<file path="config.mk">
export PLATFORM = ihp-sg13g2
export DESIGN_NAME = ts_precharge_ctrl
export DESIGN_NICKNAME = d
export VERILOG_FILES = /design/src/rtl/ts_precharge_ctrl.sv
export SDC_FILE = /design/constraint.sdc
export NUM_CORES = 1
export LEC_CHECK = 0
export BUFFER_PORTS_ARGS = -buffer_cell sg13g2_buf_2
export CORE_MARGIN = 20
export CORE_UTILIZATION = 50
export CTS_BUF_LIST = sg13g2_buf_2 sg13g2_buf_4 sg13g2_buf_8
export DETAILED_ROUTE_END_ITERATION = 8
export PLACE_DENSITY_LB_ADDON = 0.25
export SLEW_MARGIN = 20
export SYNTH_ARGS = -nofsm -noshare
export SYNTH_HDL_FRONTEND = slang
export SYNTH_SLANG_ARGS = --single-unit
</file>
<file path="constraint.sdc">
create_clock -name clk -period 5.8 [get_ports clk]
set_input_delay 1.16 -clock clk [delete_from_list [all_inputs] [get_ports clk]]
set_output_delay 1.16 -clock clk [all_outputs]
set_load 0.05 [all_outputs]
</file>
<file path="src/rtl/ts_precharge_ctrl.sv">
// Tractive-system relay sequencer: AIR- close, precharge, AIR+ close, then ACTIVE.
// Optional PRECHARGE_MIN_TIME_EN enforces a minimum precharge dwell before AIR+ may close.
module ts_precharge_ctrl #(
  parameter logic [15:0] SETTLE_CYCLES        = 16'd100,
  parameter logic [6:0]  PRECHARGE_PCT        = 7'd90,
  parameter logic [11:0] ACC_MIN              = 12'd100,
  parameter logic [15:0] TIMEOUT_CYCLES       = 16'd5000,
  parameter logic [15:0] OVERLAP_CYCLES       = 16'd50,
  parameter logic [15:0] MIN_PRECHARGE_CYCLES = 16'd1000
) (
  input  logic        clk,
  input  logic        rst,
  input  logic        SDC_final,
  input  logic        ts_request,
  input  logic [11:0] acc_voltage,
  input  logic [11:0] bus_voltage,
  input  logic        fault_clear,
  output logic        air_neg,
  output logic        air_pos,
  output logic        precharge_relay,
  output logic        ts_active,
  output logic        precharge_fault
);

  typedef enum logic [2:0] {
    IDLE      = 3'd0,
    CLOSE_NEG = 3'd1,
    PRECHARGE = 3'd2,
    CLOSE_POS = 3'd3,
    ACTIVE    = 3'd4,
    FAULT     = 3'd5
  } state_t;

  // A zero cycle count behaves as one, so the terminal count never underflows.
  localparam logic [15:0] SETTLE_LAST  = (SETTLE_CYCLES  == 16'd0) ? 16'd0 : SETTLE_CYCLES  - 16'd1;
  localparam logic [15:0] OVERLAP_LAST = (OVERLAP_CYCLES == 16'd0) ? 16'd0 : OVERLAP_CYCLES - 16'd1;
  localparam logic [15:0] TIMEOUT_LAST = (TIMEOUT_CYCLES == 16'd0) ? 16'd0 : TIMEOUT_CYCLES - 16'd1;
  localparam logic [15:0] MIN_LAST     = (MIN_PRECHARGE_CYCLES == 16'd0) ? 16'd0 :
                                         MIN_PRECHARGE_CYCLES - 16'd1;

  state_t      r_state;
  state_t      w_state_next;
  logic [15:0] r_cnt;

  logic        r_air_neg;
  logic        r_air_pos;
  logic        r_precharge_relay;
  logic        r_ts_active;
  logic        r_precharge_fault;

  logic        w_air_neg;
  logic        w_air_pos;
  logic        w_precharge_relay;
  logic        w_ts_active;
  logic        w_precharge_fault;

  logic [18:0] w_bus_scaled;
  logic [18:0] w_acc_scaled;
  logic        w_cond;
  logic        w_min_ok;
  logic        w_abort;

  assign w_bus_scaled = {7'd0, bus_voltage} * 19'd100;
  assign w_acc_scaled = {7'd0, acc_voltage} * {12'd0, PRECHARGE_PCT};
  assign w_cond       = (acc_voltage >= ACC_MIN) && (w_bus_scaled >= w_acc_scaled);
  assign w_abort      = !SDC_final || !ts_request;

`ifdef PRECHARGE_MIN_TIME_EN
  assign w_min_ok = (r_cnt >= MIN_LAST);
`else
  assign w_min_ok = 1'b1 | (r_cnt >= MIN_LAST);
`endif

  // State, dwell counter and registered relay drives.
  always_ff @(posedge clk or posedge rst) begin
    if (rst) begin
      r_state           <= IDLE;
      r_cnt             <= 16'd0;
      r_air_neg         <= 1'b0;
      r_air_pos         <= 1'b0;
      r_precharge_relay <= 1'b0;
      r_ts_active       <= 1'b0;
      r_precharge_fault <= 1'b0;
    end else begin
      r_state <= w_state_next;
      if (w_state_next != r_state) begin
        r_cnt <= 16'd0;
      end else if (r_cnt != 16'hFFFF) begin
        r_cnt <= r_cnt + 16'd1;
      end
      r_air_neg         <= w_air_neg;
      r_air_pos         <= w_air_pos;
      r_precharge_relay <= w_precharge_relay;
      r_ts_active       <= w_ts_active;
      r_precharge_fault <= w_precharge_fault;
    end
  end

  always_comb begin
    w_state_next = r_state;
    unique case (r_state)
      IDLE: begin
        if (ts_request && SDC_final) w_state_next = CLOSE_NEG;
      end
      CLOSE_NEG: begin
        if (w_abort)                   w_state_next = IDLE;
        else if (r_cnt >= SETTLE_LAST) w_state_next = PRECHARGE;
      end
      PRECHARGE: begin
        // A met condition on the timeout cycle wins over the fault.
        if (w_abort)                                w_state_next = IDLE;
        else if (w_cond && w_min_ok)                w_state_next = CLOSE_POS;
        else if ((r_cnt >= TIMEOUT_LAST) && !w_cond) w_state_next = FAULT;
      end
      CLOSE_POS: begin
        if (w_abort)                    w_state_next = IDLE;
        else if (r_cnt >= OVERLAP_LAST) w_state_next = ACTIVE;
      end
      ACTIVE: begin
        if (w_abort) w_state_next = IDLE;
      end
      FAULT: begin
        if (fault_clear && !ts_request) w_state_next = IDLE;
      end
      default: w_state_next = IDLE;
    endcase
  end

  always_comb begin
    w_air_neg         = 1'b0;
    w_air_pos         = 1'b0;
    w_precharge_relay = 1'b0;
    w_ts_active       = 1'b0;
    w_precharge_fault = 1'b0;
    unique case (r_state)
      CLOSE_NEG: w_air_neg = 1'b1;
      PRECHARGE: begin
        w_air_neg         = 1'b1;
        w_precharge_relay = 1'b1;
      end
      CLOSE_POS: begin
        w_air_neg         = 1'b1;
        w_precharge_relay = 1'b1;
        w_air_pos         = 1'b1;
      end
      ACTIVE: begin
        w_air_neg   = 1'b1;
        w_air_pos   = 1'b1;
        w_ts_active = 1'b1;
      end
      FAULT:   w_precharge_fault = 1'b1;
      default: w_air_neg = 1'b0;
    endcase
  end

  assign air_neg         = r_air_neg;
  assign air_pos         = r_air_pos;
  assign precharge_relay = r_precharge_relay;
  assign ts_active       = r_ts_active;
  assign precharge_fault = r_precharge_fault;

endmodule

</file>
# Yosys cells after proc, flatten, opt, wreduce, memory -nomap -nowiden
# Cells that the tools add are included.
# totals
inputBits	29
reg_bits	24
# op_classes
addsub	1
order_cmp	5
n_reduce_logical	13
mul	2
mux	18
n_eq_ne	7
# ops
cell	count
$mux W16	2
$mux W3	10
$ge A19 B19 Y1	1
$mul A12 B6 Y18 const B	1
$pmux W3 S6	1
$mul A12 B5 Y17 const B	1
$add A16 B1 Y16 const B	1
$ge A16 B13 Y1 const B	1
$ge A16 B6 Y1 const B	1
$ge A16 B7 Y1 const B	1
$ne A16 B16 Y1 const B	1
$ge A12 B7 Y1 const B	1
$eq A3 B2 Y1 const B	2
$eq A3 B3 Y1 const B	2
$mux W1	5
$logic_and A1 B1 Y1	4
$reduce_or A2 Y1	2
$reduce_or A4 Y1	1
$eq A3 B1 Y1 const B	1
$logic_not A1 Y1	3
$logic_not A3 Y1	1
$ne A3 B3 Y1	1
$reduce_bool A2 Y1	1
$logic_or A1 B1 Y1	1

# Depth between registers and ports, before layout
# Gate-level depths: netlist of the first run.
# logic_depth
word_depth	11
depth_mapped	23

# Worst setup path before layout of the first run
# OpenSTA, ideal clock, no wires.
# synth_path
kind	input to register
startpoint	in acc_voltage[2]
endpoint	reg r_cnt[0]
t_arrival_ps	3613
required_ps	5680
stages	22
path_buffers	7
slack_ps	2066
cell_sequence	buf_8 > and2_1 > buf_4 > a21o_1 > a221oi_1 > buf_4 > and4_1 > or4_1 > buf_2 > a22oi_1 > and2_1 > a21o_2 > nor2_1 > mux2_2 > a221oi_1 > a221oi_1 > or4_1 > buf_4 > a221oi_1 > buf_4 > buf_16 > nor3_2
# synth_between
elab_chain_cells	11
# synth_lines
element	line	rtl
start: declaration	15	input logic [11:0] acc_voltage,
$mul A12 B6 Y18	64	assign w_acc_scaled = {7'd0, acc_voltage} * {12'd0, PRECHARGE_PCT};
$ge A19 B19 Y1	65	assign w_cond = (acc_voltage >= ACC_MIN) && (w_bus_scaled >= w_acc_scaled);
$logic_and A1 B1 Y1 (*)	65	
$logic_not A1 Y1	113	else if ((r_cnt >= TIMEOUT_LAST) && !w_cond) w_state_next = FAULT;
$logic_and A1 B1 Y1	113	
$mux W3	113	
$mux W3 (*)	112	else if (w_cond && w_min_ok) w_state_next = CLOSE_POS;
$mux W3 (*)	111	if (w_abort) w_state_next = IDLE;
$pmux W3 S6 (*)	101	unique case (r_state)
$ne A3 B3 Y1 (*)	86	if (w_state_next != r_state) begin
$mux W16 or $reduce_bool A2 Y1 (tied branches)	--	
end signal: assignment	89	r_cnt <= r_cnt + 16'd1;
end: declaration	43	logic [15:0] r_cnt;
# Every way passes the cells marked *; elsewhere a longest branch is shown, timed or not.
# A chain may end at the register's enable or synchronous reset.

# Worst setup path in the final report of the first run
# layout_path
startpoint	in acc_voltage[2]
endpoint	reg r_cnt[1]
# Same word-level chain as after synthesis.

==> results.md, run 1 <==
- Setup CP Type: in -> reg
- H-tree depth: 2
- Area grow syn2layout: -3.55%
- Ys Warns: 1
- Worst-Skew Late Latency: 140 ps
- Max-fanout violation count: 0
- CP required: 5820 ps
- Wire per inst: between 20 and 25 um
- 1st-pass router iterations: 5
- Clock root buffer: buf_8
- Worst path most repeated cell: buf_1
- Crit path capture type: flip-flop
- Most common cell after layout, fill and taps aside: o21ai_1
- Vias in the first global route: 6379
- Post-synthesis cell count: between 900 and 1000
- Min-Delay Path Class: reg -> reg
- Fmax achieved: 0.206 GHz
- Power density cells: 81.4 nW/um2
- Syn_nets: 1023
- Top cell type's share of synthesized area: between 10% and 20%
- Power Total: between 800 and 900 uW
- Setup TNS: 0 ps
- Setup Viol. Count Final: 0
- Tap Cells: 0
- Top-level I/O count: 34
- Share of layout cells above drive strength 1: 7.46%
- Worst-path clk slew: 30 ps
- CTS tree: built
- Unrepaired setup endpoints after global routing: no
- Final routed DRC violation total: 0
- CP max-delay cell: a221oi_1
- Most frequent cells in the layout: o21ai_1, nor2_1, nand2_1
- Via-to-Cell Ratio: 6.54
- Main synth FF type: dfrbpq_1
- Initial antenna violation count: 0
- Critical path arrival: ~5000 ps
- CTS sink count: 24
- Crit Path Max Fanout: 8
- Switching fraction of total power: ~41%
- Core Rows: 39
- Dpl hpwl: 17.7 mm
- Fillers: 1440
- Worst VDD drop: 1.11 mV
- Internal Power: between 500 and 600 uW
- Leakage: between 700 and 800 nW
- Clock power share: 11.5%
- Initial Utilization: 51.5%
- RD Place Congestion: 0.505
- First-pass GRT wire length: 35.7 mm
- IO buf count: 33
- Synthesis-stage register bit count: 24
- Nets: around 1000
- Hold-fix buffers, CTS: 0
- Ant diodes: 0
- Post-synthesis sequential area ratio: 10.3%
- Area contributors post-synth: dfrbpq_1, xnor2_1, o21ai_1, a21oi_1, nor2_1
- Largest net degree at the start of global routing: 9
- Final ANT Viol Nets: 0
- Startpoint Class: input port
- Final Skew: 1.81 ps
- Full die area: 36600 um2
- Maxcap violations: 0
- Core Footprint: 22200 um2
- Sw power: 367 uW
- CTS buffer count: 5
- Gr ovfl total: 0
- Max_slew headroom: approximately three quarters
- Fin. Hold Viols: 0
- Synthesized area: 11400 um2
- Status: completed
- Critical-path cell list: buf_2, buf_2, buf_2, buf_1, buf_1, buf_1, nand2_1, xnor2_1, xnor2_1, o21ai_1, a21o_2, or4_1, and4_1, a221oi_1, nor3_1, or4_1, nor2_1, a22oi_1, or4_1, a221oi_1, buf_1, nor3_2
- DIE HEIGHT: ~190 um
- Cell variety after synth: 44
- GRT Overall Usage: 7.80%
- Register share of total power: between 20% and 30%
- Fin crit period: 4840 ps
- Mean Syn Cell Area: 11.5 um2
- Pins Over Slew Limit: 0
- Largest area contributor in the netlist: dfrbpq_1
- Post-CTS sizing: 0
- Largest stage delay, worst path: 540 ps
- Comb pwr share: 60.9%
- Die span in x: 191 um
- Initial DRC count: 338
- Final period util: 83.5%
- Final wirelength: about 22 mm
- Post-CTS Setup Bufs: 0
- Slew @ Worst Pin: 630 ps
- Via count: 6583
- Max Root-Sink Buffers: 2
==> cells in the mapped netlist (all sizes together), types with 10 or more instances <==
cell type  count
a21o          23
a21oi         71
a221oi        23
a22oi         37
and2          33
and3          11
and4          11
buf           96
dfrbpq        24
inv           36
mux2          17
nand2         85
nand2b        41
nand3         40
nand3b        10
nand4         20
nor2          86
nor2b         38
nor3          45
nor4          21
o21ai         94
or2           15
or3           11
xnor2         71
xor2          28
==> through the flow <==
| stage | setup WS [ps] | std cells | area, um2 | util (%) | hold WS, ps |
|---|---|---|---|---|---|
| final | 955 | 1006 | 11000 | 49.6 | 316 |
| after detailed placement | 824 | 1001 | 10900 | 49.1 | 307 |
| after floorplan | 2070 | 994 | 11400 | - | 280 |
| after global placement | 925 | 1001 | 10900 | 49.1 | 302 |
| after global routing | 648 | 1006 | 11000 | 49.6 | 335 |
| after CTS | 964 | 1006 | 11000 | 49.6 | 315 |
==> layer usage <==
layer / up-vias / routed length (um) / global-route usage [%]
Metal1: 3500 / - / -
Metal2: 2979 / 10600 / 18.1
Metal3: 104 / 10600 / 13.5
Metal4: 0 / 544 / 0.136
Metal5: - / 0 / 0
==> power groups by stage <==
stage          Clock, mW  Combinational, mW  Sequential [mW]
5_1_grt            0.112              0.602            0.249
3_3_place_gp           0              0.534            0.250
3_5_place_dp           0              0.540            0.250
4_1_cts            0.105              0.543            0.248
6_report           0.103              0.547            0.248
2_1_floorplan          0              0.485            0.246
==> critical path, delay by kind of cell <==
family | cells | cell delay, ps
xor gates and xnor gates | 2 | 290
AOI/OAI and AO/OA | 5 | 1140
and+or+nand+nor | 8 | 1150
buffers and inverters | 7 | 1120
==> sequential cells by signal (all words and copies together) (netlist names) <==
signal	cells
r_cnt	16
r_state	3
air_neg	1
air_pos	1
precharge_fault	1
precharge_relay	1
ts_active	1
==> cell families after synthesis <==
| logic type | Yosys count | share of synthesized area (%) |
|---|---|---|
| AOI/OAI and AO/OA | 248 | 22.3 |
| xor gates and xnor gates | 99 | 12.6 |
| buffers and inverters | 132 | 13.4 |
| DFF | 24 | 10.3 |
| muxes | 17 | 2.71 |
| and+or+nand+nor | 474 | 38.8 |
==> cell type report <==
type	count	area (um2)	area share, %
clock buffer	5	118	1.07
inverter	36	200	1.81
sequential	24	1180	10.7
multi-input combinational	838	8720	79.1
timing repair buffer	103	811	7.35
==> path summary, 6_finish.rpt <==
path,startpoint,to,slack [ps],depth (start not counted)
max reg2reg,r_cnt[14],r_cnt[10],3660,10
max in group asynchronous,rst,r_cnt[9],4260,3
min,r_cnt[15],r_cnt[15],320,2
max,acc_voltage[2],r_cnt[1],960,22
min in group asynchronous,rst,r_cnt[3],1270,2
min reg2reg,r_cnt[15],r_cnt[15],320,2
(Power assumes the default switching activity.)
==> run 2, diff against run 1 <==
==> constraint.sdc (replaced) <==
create_clock -name clk -period 4 [get_ports clk]
set_input_delay 0.8 -clock clk [delete_from_list [all_inputs] [get_ports clk]]
set_output_delay 0.8 -clock clk [all_outputs]
set_load 0.05 [all_outputs]
==> results.md, run 2 (synthesis results as in run 1) <==
- Status: completed (unchanged)
- Via-to-Cell Ratio: 6.49 (was 6.54)
- Final core utilization: 50.5% (was 49.6%)
- Critical path arrival: 3750 ps (was 4860 ps)
- Switching fraction of total power: 40.6% (was 40.8%)
- Die span in x: 191 um (unchanged)
- Max Root-Sink Buffers: 2 (unchanged)
- Vias in the first global route: 6539 (was 6379)
- CTS buffer count: 5 (unchanged)
- Tap Cells: 0 (unchanged)
- Metal2 Routed Length: 10.6 mm (about the same)
- Placed Area: 11100 um2 (was 10900 um2)
- H-tree depth: 2 (unchanged)
- CP max-delay cell: xnor2_1 (was a221oi_1)
- Largest net degree at the start of global routing: 9 (unchanged)
- Slew @ Worst Pin: 388 ps (was 630 ps)
- Worst VDD drop: 2.72 mV (was 1.11 mV)
- Post-route insts no fill: 1031 (was 1006)
- Maxcap violations: 0 (unchanged)
- Min-Delay Path Class: reg -> reg (unchanged)
- Initial DRC count: 332 (was 338)
- Worst-path clk slew: 30 ps (about the same)
- 1st-pass router iterations: 4 (was 5)
- Final wirelength: 21.7 mm (about the same)
- Area grow syn2layout: -1.86% (was -3.55%)
- Setup TNS: 0 ps (unchanged)
- Unrepaired setup endpoints after global routing: no (unchanged)
- Routed wl Metal3: 10.6 mm (about the same)
- Ant diodes: 0 (unchanged)
- Sw power: 533 uW (was 367 uW)
- Crit path buf inv count: 5 (was 7)
- Worst-Skew Late Latency: 140 ps (about the same)
- Fmax achieved: ~0.27 GHz
- Metal4 Wirelength: 466 um (was 544 um)
- CTS sink count: 24 (unchanged)
- Crit Path Max Fanout: 8 (unchanged)
- CTS tree: built (unchanged)
- Wire per inst: 21.0 um (was 21.6 um)
- Most frequent cells in the layout: o21ai_1, buf_1, nor2_1 (was o21ai_1, nor2_1, nand2_1)
- Final instance area: 11200 um2 (was 11000 um2)
- Max-fanout violation count: 0 (unchanged)
- Clock power share: 11.4% (was 11.5%)
- Setup Viol. Count Final: 0 (unchanged)
- Share of layout cells above drive strength 1: 7.95% (was 7.46%)
- Crit path max-delay family: simple AND/OR/NAND/NOR gates (unchanged)
- Largest register FFs: 16 (unchanged)
- Max_slew headroom: 84.5% (was 74.9%)
- Footprint of the multi-input gates: 8720 um2 (unchanged)
- Hold-fix buffers, CTS: 0 (unchanged)
- Seq. cell area: 1180 um2 (unchanged)
- Fillers: 1456 (was 1440)
- Largest stage delay, worst path: 230 ps (was 540 ps)
- CP required: 4020 ps (was 5820 ps)
- Final Skew: 4.10 ps (was 1.81 ps)
- DIE HEIGHT: 191 um (unchanged)
- Comb pwr share: 61.2% (was 60.9%)
- Dpl hpwl: 17.9 mm (was 17.7 mm)
- Internal Power: 778 uW (was 531 uW)
- First-pass GRT wire length: 36.2 mm (was 35.7 mm)
- Biggest register: r_cnt (unchanged)
- Nets: 1062 (was 1037)
- RD Place Congestion: 0.509 (was 0.505)
- Register share of total power: 27.4% (was 27.6%)
- Leakage: 713 nW (was 725 nW)
- Top-level I/O count: 34 (unchanged)
- Final period util: between 90 and 100%
- Startpoint Class: input port (unchanged)
- Hold Slack: 309 ps (was 316 ps)
- Full die area: 36600 um2 (unchanged)
- GRT Overall Usage: 7.86% (was 7.80%)
- Gr ovfl total: 0 (unchanged)
- Most common cell after layout, fill and taps aside: o21ai_1 (unchanged)
- Fin. Hold Viols: 0 (unchanged)
- Via count: 6691 (was 6583)
- Setup CP Type: in -> reg (unchanged)
- Core Rows: 39 (unchanged)
- Fin crit period: 3730 ps
- Crit path capture type: flip-flop (unchanged)
- Critical-path cell list: buf_2, buf_2, buf_1, nand2b_1, nand4_1, a21oi_1, nor3_1, xnor2_1, buf_1, a21o_1, nand2_1, xnor2_1, nor4_1, nand3b_1, a221oi_1, a221oi_1, or4_1, a221oi_1, buf_2, nor3_2 (was buf_2, buf_2, buf_2, buf_1, buf_1, buf_1, nand2_1, xnor2_1, xnor2_1, o21ai_1, a21o_2, or4_1, and4_1, a221oi_1, nor3_1, or4_1, nor2_1, a22oi_1, or4_1, a221oi_1, buf_1, nor3_2)
- Top Registers: r_cnt x16, r_state x3 (unchanged)
- Final ANT Viol Nets: 0 (unchanged)
- Final routed DRC violation total: 0 (unchanged)
- Power density cells: 117 nW/um2 (was 81.4 nW/um2)
- Initial Utilization: 51.5% (unchanged)
- Pins Over Slew Limit: 0 (unchanged)
- Initial antenna violation count: 0 (unchanged)
- Clock root buffer: buf_8 (unchanged)
- IO buf count: 33 (unchanged)
- Core Footprint: 22200 um2 (unchanged)
- Placed insts: 1022 (was 1001)
==> run 2: cell types whose count changed in the layout (fill, tap and decap cells not counted), sizes merged <==
cell	change
buf	+25
==> run 2: power by group through the flow <==
stage | combinational [mW] | sequential [mW] | clock, mW
5_1_grt | 0.888 | 0.361 | 0.163
4_1_cts | 0.795 | 0.359 | 0.152
3_3_place_gp | 0.784 | 0.362 | 0
2_1_floorplan | 0.703 | 0.357 | 0
6_report | 0.802 | 0.359 | 0.150
3_5_place_dp | 0.791 | 0.362 | 0
==> run 2: worst reg2reg max path, stage delays in order, from the launching register on <==
cell and delay, ps:
dfrbpq_1 210, nor4_1 160, nand3_1 150, nor3_1 170, nand3_1 170, o21ai_1 130, xnor2_1 130, nand4_1 340
buf_1 240, buf_1 190, nor3_2 110
==> run 2: worst paths after layout <==
path                            slack (ps)           start  depth (start not counted)         to
min in group asynchronous              910             rst                          2  r_cnt[13]
worst min-delay path                   310       r_cnt[15]                          2  r_cnt[15]
worst min register to register         310       r_cnt[15]                          2  r_cnt[15]
worst max-delay path                   270  acc_voltage[2]                         20   r_cnt[0]
max in group asynchronous             2560             rst                          4    air_pos
worst max register to register        1870        r_cnt[9]                         10   r_cnt[0]
==> run 2: what timing repair did <==
action                                  CTS  global route
setup buffers                             0             4
endpoints found under the setup margin    0            13
gates resized for setup                   0             1
==> run 2: cell type report <==
cell class | instances | share of cell area, %
clock buffer | 5 | 1.05
inverter | 36 | 1.78
multi-input combinational | 838 | 77.7
sequential | 24 | 10.5
timing repair buffer | 128 | 8.96
==> run 2: through the flow <==
step,setup WS [ps],power (mW)
2_1_floorplan,626,1.06
6_report,271,1.31
3_5_place_dp,14.1,1.15
3_3_place_gp,108,1.15
4_1_cts,157,1.31
5_1_grt,5.60,1.41
==> run 2: routing by layer <==
layer   vias to the layer above  global-route usage, %  share of wire [%]
Metal1                     3553                      -                  -
Metal2                     3030                   18.3                 49
Metal3                      108                   13.7                 49
Metal4                        0                      0                2.1
Metal5                        -                      0                  0
